File: src/rtl/data_mem_arbiter.sv
// Two-master data memory arbiter: one access in flight, issue every 2 cycles.
// Round-robin on ties by default; DMEM_ARB_FIXED_PRIO_EN selects fixed priority (m0 wins).
module data_mem_arbiter #(
    parameter int unsigned ADDR_W = 19,
    parameter int unsigned DATA_W = 19
) (
    input  logic              clk,
    input  logic              reset,
    input  logic              m0_req,
    input  logic              m0_we,
    input  logic              m0_cant_byte,
    input  logic [ADDR_W-1:0] m0_addr,
    input  logic [DATA_W-1:0] m0_wdata,
    output logic              m0_gnt,
    output logic              m0_done,
    output logic [DATA_W-1:0] m0_rdata,
    input  logic              m1_req,
    input  logic              m1_we,
    input  logic              m1_cant_byte,
    input  logic [ADDR_W-1:0] m1_addr,
    input  logic [DATA_W-1:0] m1_wdata,
    output logic              m1_gnt,
    output logic              m1_done,
    output logic [DATA_W-1:0] m1_rdata,
    output logic [ADDR_W-1:0] mem_a,
    output logic [DATA_W-1:0] mem_wd,
    output logic              mem_we,
    output logic              mem_cant_byte,
    input  logic [DATA_W-1:0] mem_rd,
    output logic              busy
);

    typedef enum logic [1:0] {StIdle, StAccess, StDone} state_e;

    state_e            r_state;
    logic              r_win;
    logic              r_we;
    logic              r_cb;
    logic [ADDR_W-1:0] r_addr;
    logic [DATA_W-1:0] r_wdata;
    logic [DATA_W-1:0] r_rdata0;
    logic [DATA_W-1:0] r_rdata1;
    logic              r_gnt0;
    logic              r_gnt1;
    logic              r_done0;
    logic              r_done1;

    logic              w_any;
    logic              w_pick;
    logic              w_we;
    logic              w_cb;
    logic [ADDR_W-1:0] w_addr;
    logic [DATA_W-1:0] w_wdata;

    assign w_any = m0_req | m1_req;

`ifdef DMEM_ARB_FIXED_PRIO_EN
    assign w_pick = ~m0_req;
`else
    // r_ptr holds the most recently granted master; a tie goes to the other one.
    logic r_ptr;
    assign w_pick = (m0_req & m1_req) ? ~r_ptr : m1_req;
`endif

    assign w_we    = w_pick ? m1_we        : m0_we;
    assign w_cb    = w_pick ? m1_cant_byte : m0_cant_byte;
    assign w_addr  = w_pick ? m1_addr      : m0_addr;
    assign w_wdata = w_pick ? m1_wdata     : m0_wdata;

    always_ff @(posedge clk) begin
        r_gnt0  <= 1'b0;
        r_gnt1  <= 1'b0;
        r_done0 <= 1'b0;
        r_done1 <= 1'b0;
        if (reset) begin
            r_state  <= StIdle;
            r_win    <= 1'b0;
            r_we     <= 1'b0;
            r_cb     <= 1'b0;
            r_addr   <= '0;
            r_wdata  <= '0;
            r_rdata0 <= '0;
            r_rdata1 <= '0;
`ifndef DMEM_ARB_FIXED_PRIO_EN
            r_ptr    <= 1'b1;
`endif
        end else begin
            case (r_state)
                StIdle, StDone: begin
                    if (w_any) begin
                        r_state <= StAccess;
                        r_win   <= w_pick;
                        r_we    <= w_we;
                        r_cb    <= w_cb;
                        r_addr  <= w_addr;
                        r_wdata <= w_wdata;
                        r_gnt0  <= ~w_pick;
                        r_gnt1  <= w_pick;
                    end else begin
                        r_state <= StIdle;
                    end
                end
                StAccess: begin
                    r_state <= StDone;
                    r_done0 <= ~r_win;
                    r_done1 <= r_win;
`ifndef DMEM_ARB_FIXED_PRIO_EN
                    r_ptr   <= r_win;
`endif
                    if (!r_we) begin
                        if (r_win) r_rdata1 <= mem_rd;
                        else       r_rdata0 <= mem_rd;
                    end
                end
                default: r_state <= StIdle;
            endcase
        end
    end

    assign m0_gnt        = r_gnt0;
    assign m1_gnt        = r_gnt1;
    assign m0_done       = r_done0;
    assign m1_done       = r_done1;
    assign m0_rdata      = r_rdata0;
    assign m1_rdata      = r_rdata1;
    assign mem_a         = r_addr;
    assign mem_wd        = r_wdata;
    assign mem_cant_byte = r_cb;
    // Gated by reset directly so an aborted access never commits.
    assign mem_we        = (r_state == StAccess) & r_we & ~reset;
    assign busy          = (r_state != StIdle);

endmodule

File: config.mk
export PLATFORM = ihp-sg13g2
export DESIGN_NAME = data_mem_arbiter
export DESIGN_NICKNAME = d
export VERILOG_FILES = /design/src/rtl/data_mem_arbiter.sv
export SDC_FILE = /design/constraint.sdc
export NUM_CORES = 1
export LEC_CHECK = 0
export ABC_AREA = 0
export BUFFER_PORTS_ARGS = -buffer_cell sg13g2_buf_2
export CAP_MARGIN = 10
export CORE_UTILIZATION = 40
export DETAILED_ROUTE_END_ITERATION = 8
export PLACE_DENSITY = 0.81
export SETUP_SLACK_MARGIN = 0.02
export SYNTH_ARGS = -nofsm -noshare
export SYNTH_HDL_FRONTEND = slang
export SYNTH_SLANG_ARGS = --single-unit
File: constraint.sdc
create_clock -name clk -period 0.9 [get_ports clk]
set_input_delay 0.09 -clock clk [delete_from_list [all_inputs] [get_ports clk]]
set_output_delay 0.09 -clock clk [all_outputs]
set_load 0.05 [all_outputs]
File: ihp-sg13g2_excerpts/config.mk
# Excerpt of ihp-sg13g2/config.mk
# The design's config.mk overrides what is set with ?=.
export DONT_USE_CELLS += \
sg13g2_lgcp_1 \
sg13g2_sighold \
sg13g2_slgcp_1 \
sg13g2_dfrbp_2
export CORE_MARGIN ?= 17.5
export PLACE_DENSITY ?= 0.65
export MIN_ROUTING_LAYER    ?= Metal2
export MAX_ROUTING_LAYER    ?= Metal5
File: ihp-sg13g2_excerpts/tech.lef
# Excerpt of ihp-sg13g2/lef/sg13g2_tech.lef
LAYER Metal2
  TYPE ROUTING ;
  DIRECTION VERTICAL ;
  PITCH 0.48 ;
  WIDTH 0.20 ;
END Metal2
LAYER Metal3
  TYPE ROUTING ;
  DIRECTION HORIZONTAL ;
  PITCH 0.42 ;
  WIDTH 0.20 ;
END Metal3
LAYER Metal4
  TYPE ROUTING ;
  DIRECTION VERTICAL ;
  PITCH 0.48 ;
  WIDTH 0.20 ;
END Metal4
LAYER Metal5
  TYPE ROUTING ;
  DIRECTION HORIZONTAL ;
  PITCH 0.42 ;
  WIDTH 0.20 ;
END Metal5
# Excerpt of ihp-sg13g2/lef/sg13g2_stdcell.lef
SITE CoreSite
  CLASS CORE ;
  SIZE 0.48 BY 3.78 ;
END CoreSite
File: ihp-sg13g2_excerpts/setRC.tcl
# Excerpt of ihp-sg13g2/setRC.tcl
# kohm/um and pF/um, for estimates until the routed wires are extracted.
set_layer_rc -layer Metal2 -resistance 2.53519E-03 -capacitance 1.69121E-04
set_layer_rc -layer Metal3 -resistance 1.54329E-03 -capacitance 1.82832E-04
set_layer_rc -layer Metal4 -resistance 6.31424E-04 -capacitance 1.66454E-04
set_layer_rc -layer Metal5 -resistance 6.84051E-04 -capacitance 8.57431E-05
set_wire_rc -signal -resistance 2.07259E-03 -capacitance 1.73072E-04
set_wire_rc -clock -resistance 2.48603E-03 -capacitance 1.44812E-04
File: ihp-sg13g2_excerpts/cells.lib
/* Parts of the Liberty data used for synthesis and timing (excerpt, values as in the source).
   Cells: for some kinds of gate, the type with the most total area after synthesis. It also covers
   part of the worst setup path after synthesis. Some of that path's arcs have their delay table, in
   full. Further tables are examples, with their first few index points only. Other cells,
   attributes and tables are omitted. */
/* ihp-sg13g2/lib/sg13g2_stdcell_typ_1p20V_25C.lib */
library (sg13g2_stdcell_typ_1p20V_25C) {
  delay_model : table_lookup;
  capacitive_load_unit (1,pf);
  leakage_power_unit : "1pW";
  time_unit : "1ns";
  voltage_unit : "1V";
  nom_temperature : 25;
  nom_voltage : 1.2;
  operating_conditions (sg13g2_stdcell_typ_1p20V_25C) {
    process : 1;
    temperature : 25;
    voltage : 1.2;
  }
  lu_table_template (TIMING_DELAY_7x7ds1) {
    variable_1 : input_net_transition;
    variable_2 : total_output_net_capacitance;
  }
  power_lut_template (passive_POWER_7x1ds1) {
    variable_1 : input_transition_time;
  }
  cell (sg13g2_a22oi_1) {
    area : 10.8486;
    cell_leakage_power : 138.865;
    pin (Y) {
      direction : "output";
      function : "!((A1*A2)+(B1*B2))";
    }
    pin (A1) {
      direction : "input";
      capacitance : 0.00310361;
    }
    pin (A2) {
      direction : "input";
      capacitance : 0.00309569;
    }
    pin (B1) {
      direction : "input";
      capacitance : 0.00303787;
    }
    pin (B2) {
      direction : "input";
      capacitance : 0.00301539;
    }
  }
  cell (sg13g2_buf_8) {
    area : 23.5872;
    pin (X) {
      direction : "output";
      function : "A";
      timing () {
        related_pin : "A";
        timing_sense : positive_unate;
        timing_type : combinational;
        cell_rise (TIMING_DELAY_7x7ds1) {
          index_1 ("0.0186, 0.0966, 0.174, 0.3294, 0.6408, 1.263, 2.5074");
          index_2 ("0.001, 0.1872, 0.312, 0.5184, 0.864, 1.44, 2.4");
          values ( \
            "0.0558704, 0.128711, 0.172578, 0.244419, 0.365035, 0.565099, 0.898737", \
            "0.0936785, 0.167695, 0.211413, 0.283443, 0.403843, 0.604508, 0.938082", \
            "0.118276, 0.194256, 0.23788, 0.309986, 0.430223, 0.630608, 0.964049", \
            "0.153844, 0.234287, 0.277558, 0.348997, 0.468887, 0.668695, 1.00243", \
            "0.202884, 0.292883, 0.335451, 0.406911, 0.526009, 0.725633, 1.05896", \
            "0.269509, 0.377137, 0.419155, 0.489546, 0.608051, 0.806617, 1.13888", \
            "0.359444, 0.487487, 0.536873, 0.606497, 0.725066, 0.923544, 1.25452" \
          );
        }
      }
    }
    pin (A) {
      direction : "input";
      capacitance : 0.00856578;
    }
  }
  cell (sg13g2_dfrbpq_1) {
    area : 48.9888;
    cell_leakage_power : 510.516;
    pin (Q) {
      direction : "output";
      function : "IQ";
      timing () {
        related_pin : "CLK";
        timing_sense : non_unate;
        timing_type : rising_edge;
        cell_fall (TIMING_DELAY_7x7ds1) {
          index_1 ("0.0186, 0.0966, 0.174, 0.3294, 0.6408, 1.263, 2.5074");
          index_2 ("0.001, 0.0234, 0.039, 0.0648, 0.108, 0.18, 0.3");
          values ( \
            "0.154285, 0.209118, 0.243731, 0.300859, 0.396453, 0.555453, 0.820278", \
            "0.191894, 0.246853, 0.281603, 0.338701, 0.434144, 0.593605, 0.857955", \
            "0.217177, 0.272107, 0.306819, 0.363899, 0.459339, 0.618299, 0.883161", \
            "0.253708, 0.308658, 0.343414, 0.400468, 0.495945, 0.654813, 0.919667", \
            "0.304544, 0.359502, 0.394272, 0.451322, 0.546755, 0.705678, 0.97054", \
            "0.373717, 0.428682, 0.463415, 0.520528, 0.615938, 0.774976, 1.03977", \
            "0.460282, 0.51517, 0.549932, 0.607023, 0.702482, 0.861511, 1.12629" \
          );
        }
      }
    }
    pin (CLK) {
      direction : "input";
      capacitance : 0.00276968;
      internal_power () {
        rise_power (passive_POWER_7x1ds1) {
          index_1 ("0.0186, 0.0966, 0.174");
          values ( \
            "0.0110468, 0.0106605, 0.0106869" \
          );
        }
      }
    }
    pin (D) {
      direction : "input";
      capacitance : 0.00141962;
    }
    pin (RESET_B) {
      direction : "input";
      capacitance : 0.00508666;
    }
    ff (IQ,IQN) {
      clear : "RESET_B'";
      clocked_on : "CLK";
      next_state : "D";
    }
  }
  cell (sg13g2_nand2_1) {
    area : 7.2576;
    cell_leakage_power : 81.2456;
    pin (Y) {
      direction : "output";
      function : "!(A*B)";
    }
    pin (A) {
      direction : "input";
      capacitance : 0.00288593;
    }
    pin (B) {
      direction : "input";
      capacitance : 0.00297812;
    }
  }
}
# Word-level counts from Yosys, hierarchy flattened

Cells that the tools add are included.
W data, S select, Z words.

Flip-flop bits (word level): 86
Bits of input ports: 103
Word-level logic and storage cells: 42

Reductions and logical operators: 8
Eq/ne operators: 2
Bitwise logic cells: 12
Muxes and demuxes: 7

Operator list:

| kind                 | number |
|---|---|
| $mux W19             | 2 |
| $not A1 Y1           | 8 |
| $reduce_and A3 Y1    | 2 |
| $mux W1              | 4 |
| $pmux W2 S2          | 1 |
| $reduce_or A2 Y1     | 2 |
| $and A1 B1 Y1        | 3 |
| $reduce_or A3 Y1     | 1 |
| $eq A2 B1 Y1 const B | 1 |
| $eq A2 B2 Y1 const B | 1 |
| $logic_not A2 Y1     | 1 |
| $reduce_and A2 Y1    | 1 |
| $reduce_bool A2 Y1   | 1 |
| $or A1 B1 Y1         | 1 |

# Longest topological paths before layout

Depth after elaboration: 4
Gate-level depth with buffers: 7

# Least setup slack after synthesis

OpenSTA, ideal clock, no wires.

Kind: reg2reg
Start: reg r_state[1]
End: reg r_rdata0[10], in the netlist m0_rdata[10]
Slack: -6 ps
Data required time: 772 ps
Stages on the path, launching flop included: 6
Data arrival time: 778 ps
Setup time: 128 ps
Clock period less this slack: 906 ps
Path buffers: 1
Path through: dfrbpq_1 > nand2b_2 > nor3_2 > buf_8 > nand2_2 > a21oi_2

Cells in the longest elaborated chain, start to end: 2

RTL lines:

| element                            | line | RTL |
|---|---|---|
| start: declaration                 | 35   | `state_e r_state;` |
| start signal: assignment           | 76   | `r_state <= StIdle;` |
| start signal: assignment           | 91   | `r_state <= StAccess;` |
| start signal: assignment           | 100  | `r_state <= StIdle;` |
| $eq A2 B1 Y1                       | 88   | `case (r_state)` |
| $reduce_and A3 Y1 (no source line) | --   |  |
| end signal: assignment             | 112  | `else r_rdata0 <= mem_rd;` |
| end: declaration                   | 41   | `logic [DATA_W-1:0] r_rdata0;` |

Every way passes these cells.
A chain may end at the register's enable or synchronous reset.

# Final worst setup path

Start: reg r_state[0]
End: out mem_we

Cells in the longest elaborated chain, start to end: 3

RTL lines:

| element                    | line | RTL |
|---|---|---|
| $eq A2 B1 Y1               | 130  | `assign mem_we = (r_state == StAccess) & r_we & ~reset;` |
| $and A1 B1 Y1 (2 in a row) | 130  |  |
| end: declaration           | 27   | `output logic mem_we,` |

Every way passes these cells.

# Use of the excerpt's cells after synthesis

Instances and area:

| cell type        | number | area of all instances (µm²) |
|---|---|---|
| dfrbpq_1         | 86     | 4213.0 |
| nand2_1          | 147    | 1066.9 |
| a22oi_1          | 40     | 433.9 |
| buf_8            | 6      | 141.5 |
| other types (20) | 93     | 952.6 |
| all cells        | 372    | 6807.9 |

# Slew, load and delay along the worst setup path after synthesis

OpenSTA, ideal clock, no wires.

Kind: reg2reg
Clock arrival at the launching flip-flop: 0.0000 ns

Arcs:

| cell type | arc      | edge in and out | slew at the input (ns) | fanout | load (pF) | arc delay (ns) |
|---|---|---|---|---|---|---|
| dfrbpq_1  | CLK to Q | rise to fall    | 0.0000                 | 3      | 0.0072    | 0.1606 |
| nand2b_2  | A_N to Y | fall to fall    | 0.0324                 | 5      | 0.0162    | 0.1255 |
| nor3_2    | C to Y   | fall to rise    | 0.0687                 | 10     | 0.0366    | 0.2252 |
| buf_8     | A to X   | rise to rise    | 0.2615                 | 10     | 0.0595    | 0.1630 |
| nand2_2   | B to Y   | rise to fall    | 0.0521                 | 1      | 0.0059    | 0.0550 |
| a21oi_2   | A1 to Y  | fall to rise    | 0.0331                 | 1      | 0.0014    | 0.0485 |

Data arrival time: 0.7778 ns
Data required time: 0.7717 ns
Slack: -0.0060 ns

==> results.md <==
- The flow ran to the end, but the final reports show violations.
- The checks that failed: hold timing, fanout limit, setup timing.
- The number of buffers on the longest clock path is 2.
- From synthesis to final layout, the design area changed by 77.1%.
- The final-report setup violation count is 80.
- Broken down by cell family, the worst path's largest delay share belongs to buffers and inverters.
- The number of H-tree branching levels is 4.
- After clock tree synthesis, the clock-pin slew on the worst setup and hold paths is around 40 ps.
- Global routing used between 1.5 and 2% of the available Metal4 tracks.
- The total clock buffers created by CTS is 17.
- The largest driver fanout on the critical path is 2.
- The number of max-fanout violations in the final report is 1.
- The total iterations of the first detailed-routing run is 4.
- The routed design could run at a clock period as short as between 1000 and 1500 ps.
- Synthesis produced 372 cells.
- The kind of end point of the critical path is an output port.
- The maximum resistive drop on vdd is 19500 uV.
- The number of pins with negative max-slew slack in the final report is 0.
- Dividing the detail-routed wire length by the instance count gives 26.5 um.
- In the final layout, the share of cells above drive strength 1 is 35.1%.
- The area of combinational cells with multiple inputs is 2280 um2.
- After global routing the overflow that remains totals 0.
- Global routing consumed, over all layers together, 10.4% of the routing resources.
- The max-capacitance violation count is 0.
- The post-layout worst setup margin is -171 ps.
- In the synthesized netlist the dominant register cell turns out to be dfrbpq_1.
- Measured against its own limit, the worst slew margin works out to roughly 92%.
- The area of the die is 27400 um2.
- Registers take 4220 um2.
- The post-synth design cell area is 6810 um2.
- The starting utilization of the core area is about 41%.
- The distinct cell type count after synthesis is 24.
- At the end of routability-driven placement, the weighted congestion stood at 0.618.
- The root buffer cell is buf_4.
- By startpoint and endpoint, the worst setup path is classified as reg2out.
- The ratio of routed vias to standard cells is roughly 5.2.
- TritonCTS built the clock tree.
- The initial antenna violation count came to 0.
- The number of buffers and inverters on the critical path is 3.
- For this run, the number of Yosys warnings is 1.
- The setup TNS is -8310 ps.
- The number of well-tap cells placed is 0.
- The worst stage delay on the critical path is 190 ps.
- Data arrives at the worst endpoint at 980 ps.
- The first-pass GRT wire length is approximately 31000 um.
- The clock latency on the worst-skew pair is roughly 330 ps.
- Timing would allow up to 934 MHz.
- Sequential elements use 61.9% of the synthesized area.
- Entering global routing, the biggest net connects 17 pins.
- The core area is 16700 um2.
- Setup repair after global routing could not meet its margin everywhere.
- The Metal3 track demand over resource in global routing is 14.7%.
- The final critical path takes up 119% of the cycle.
- The final hold violation count is 1.
- In this run the worst hold path is classified as in2reg.
- In this run the static leakage power is about 420 nW.
- The mean area per synthesized cell is 18.3 um2.
- The startpoint kind of the worst setup timing path is a flop.
- The slew at the pin with the worst max-slew slack is 192 ps.
- The areal power density over the cells is 792 nW/um2.
- The total routed wirelength is 21500 um.
- The remaining antenna violation count is 0.
- The via count of the first global-routing pass was between 4k and 5k.
- In the layout the commonest cells are buf_2, nand2_1, dlygate4sd3_1.
- The remaining routing DRC violations is 0.
- Walking the worst path, the cells encountered are buf_1 > nand2b_2 > buf_2 > nor2_2 > and2_1 > buf_8.
- The number of design-rule violations left by the first detailed-router iteration is 194.
- The Metal2 global-route usage is roughly 27%.
- The count of pins on the block boundary is 186.
- The number of synthesized register bits is 86.
- In this run the vertical extent of the chip is 165 um.
- The layer with the highest usage after global routing is Metal2.
- The tightest hold margin is -15.9 ps.
- The number of hold buffers added after CTS is 101.
- The number of antenna diodes in the final layout is 0.
- The via total after detailed routing is approximately 4.2k.
- In this run the horizontal extent of the chip is 165 um.
- In this run the core area contains 34 standard-cell rows.
- Counting the fill cells in the layout gives 664.
- The critical path required time is 810 ps.
- Summed over all nets, the half-perimeter wirelength after detailed placement is 13700 um.
- The slowest library cell on the worst path is dfrbpq_2.
- The library cell used most frequently in the layout, excluding fill and tap cells, is buf_2.
- The number of nets in the final layout is 906.
- The clock sink count is 86.
- The count of buffers inserted at the top-level ports is around 190.
- On the final layout, the worst clock skew is 1.87 ps.
repair_timing:
item | 4_1_cts | 5_1_grt
setup buffers | 5 | 12
endpoints found under the hold margin | 79 | 1
pin swaps | 0 | 47
endpoints found under the setup margin | 68 | 82
gates resized for setup | 23 | 29
worst min-delay path, cell delays in order:
cell,delay (ps)
buf_2,80
nor2_2,50
and2_1,60
cell families (layout without fill, tap and decap cells):
| group | Yosys count | in the layout | share of synthesized area [%] |
|---|---|---|---|
| compound gates | 81 | 81 | 12.7 |
| buf+inv | 27 | 381 | 5.04 |
| flops | 86 | 86 | 61.9 |
| other cells | 1 | 86 | 0.107 |
| simple gates | 177 | 177 | 20.3 |
cells in the mapped netlist, types with 2 or more instances:
library cell	instances	share of area, %
a21oi_1	30	4.0
a21oi_2	10	2.1
a22oi_1	40	6.4
and2_1	3	0.40
and3_1	2	0.37
buf_1	8	0.85
buf_2	5	0.67
buf_4	6	1.3
buf_8	6	2.1
dfrbpq_1	86	62
inv_1	2	0.16
nand2_1	147	16
nand2_2	11	1.8
nor2_1	3	0.32
nor2b_1	2	0.27
nor3_1	2	0.27
or2_1	2	0.27
worst paths after layout:
path | from | to | slack, ps | cells past startpoint
max | r_state[0]$_SDFF_PP0_ | mem_we | -170 | 6
min | reset | r_state[0]$_SDFF_PP0_ | -20 | 3
max reg2reg | r_state[0]$_SDFF_PP0_ | mem_a[9]$_SDFFE_PP0P_ | -150 | 8
min reg2reg | mem_wd[13]$_SDFFE_PP0P_ | mem_wd[13]$_SDFFE_PP0P_ | 290 | 2
final cells by class:
type | count | share of cell area, %
tie cells | 86 | 5.17
multi-input cells | 258 | 18.9
clock inverters | 10 | 0.451
repair buffers | 352 | 37.2
inverters | 2 | 0.0903
clock buffers | 17 | 3.25
flip-flops and latches | 86 | 35.0
layer usage:
layer,vias to the layer above,wire length (um)
Metal5,-,0
Metal2,1894,11400
Metal3,200,8480
Metal4,0,1560
Metal1,2091,-
stage by stage:
step                      utilization [%]  power (mW)  std cells  instance area [um2]  setup slack [ps]
final                                72.2        9.56        811                12100              -171
after global routing                 72.2        9.88        811                12100              -242
after CTS                            70.2        9.49        800                11700              -174
after detailed placement             56.6        6.80        667                 9460             -69.8
after global placement               56.6        6.77        667                 9460             -50.6
after floorplan                         -        6.27        457                 7430             -6.01
sequential cells by signal, summed over array words and instances, names as in the netlist:
| signal | count |
|---|---|
| m1_rdata | 19 |
| m1_done | 1 |
| m0_rdata | 19 |
| m0_gnt | 1 |
| m1_gnt | 1 |
| r_we | 1 |
| mem_wd | 19 |
| r_state | 2 |
| mem_a | 19 |
| r_ptr | 1 |
| r_win | 1 |
| m0_done | 1 |
| mem_cant_byte | 1 |
power breakdown:
group / internal (mW) / switching (mW)
sequential: 5.46 / 0.0837
combinational: 0.777 / 0.869
clock: 1.37 / 0.990
total: 7.61 / 1.94
(Power assumes the default switching activity.)
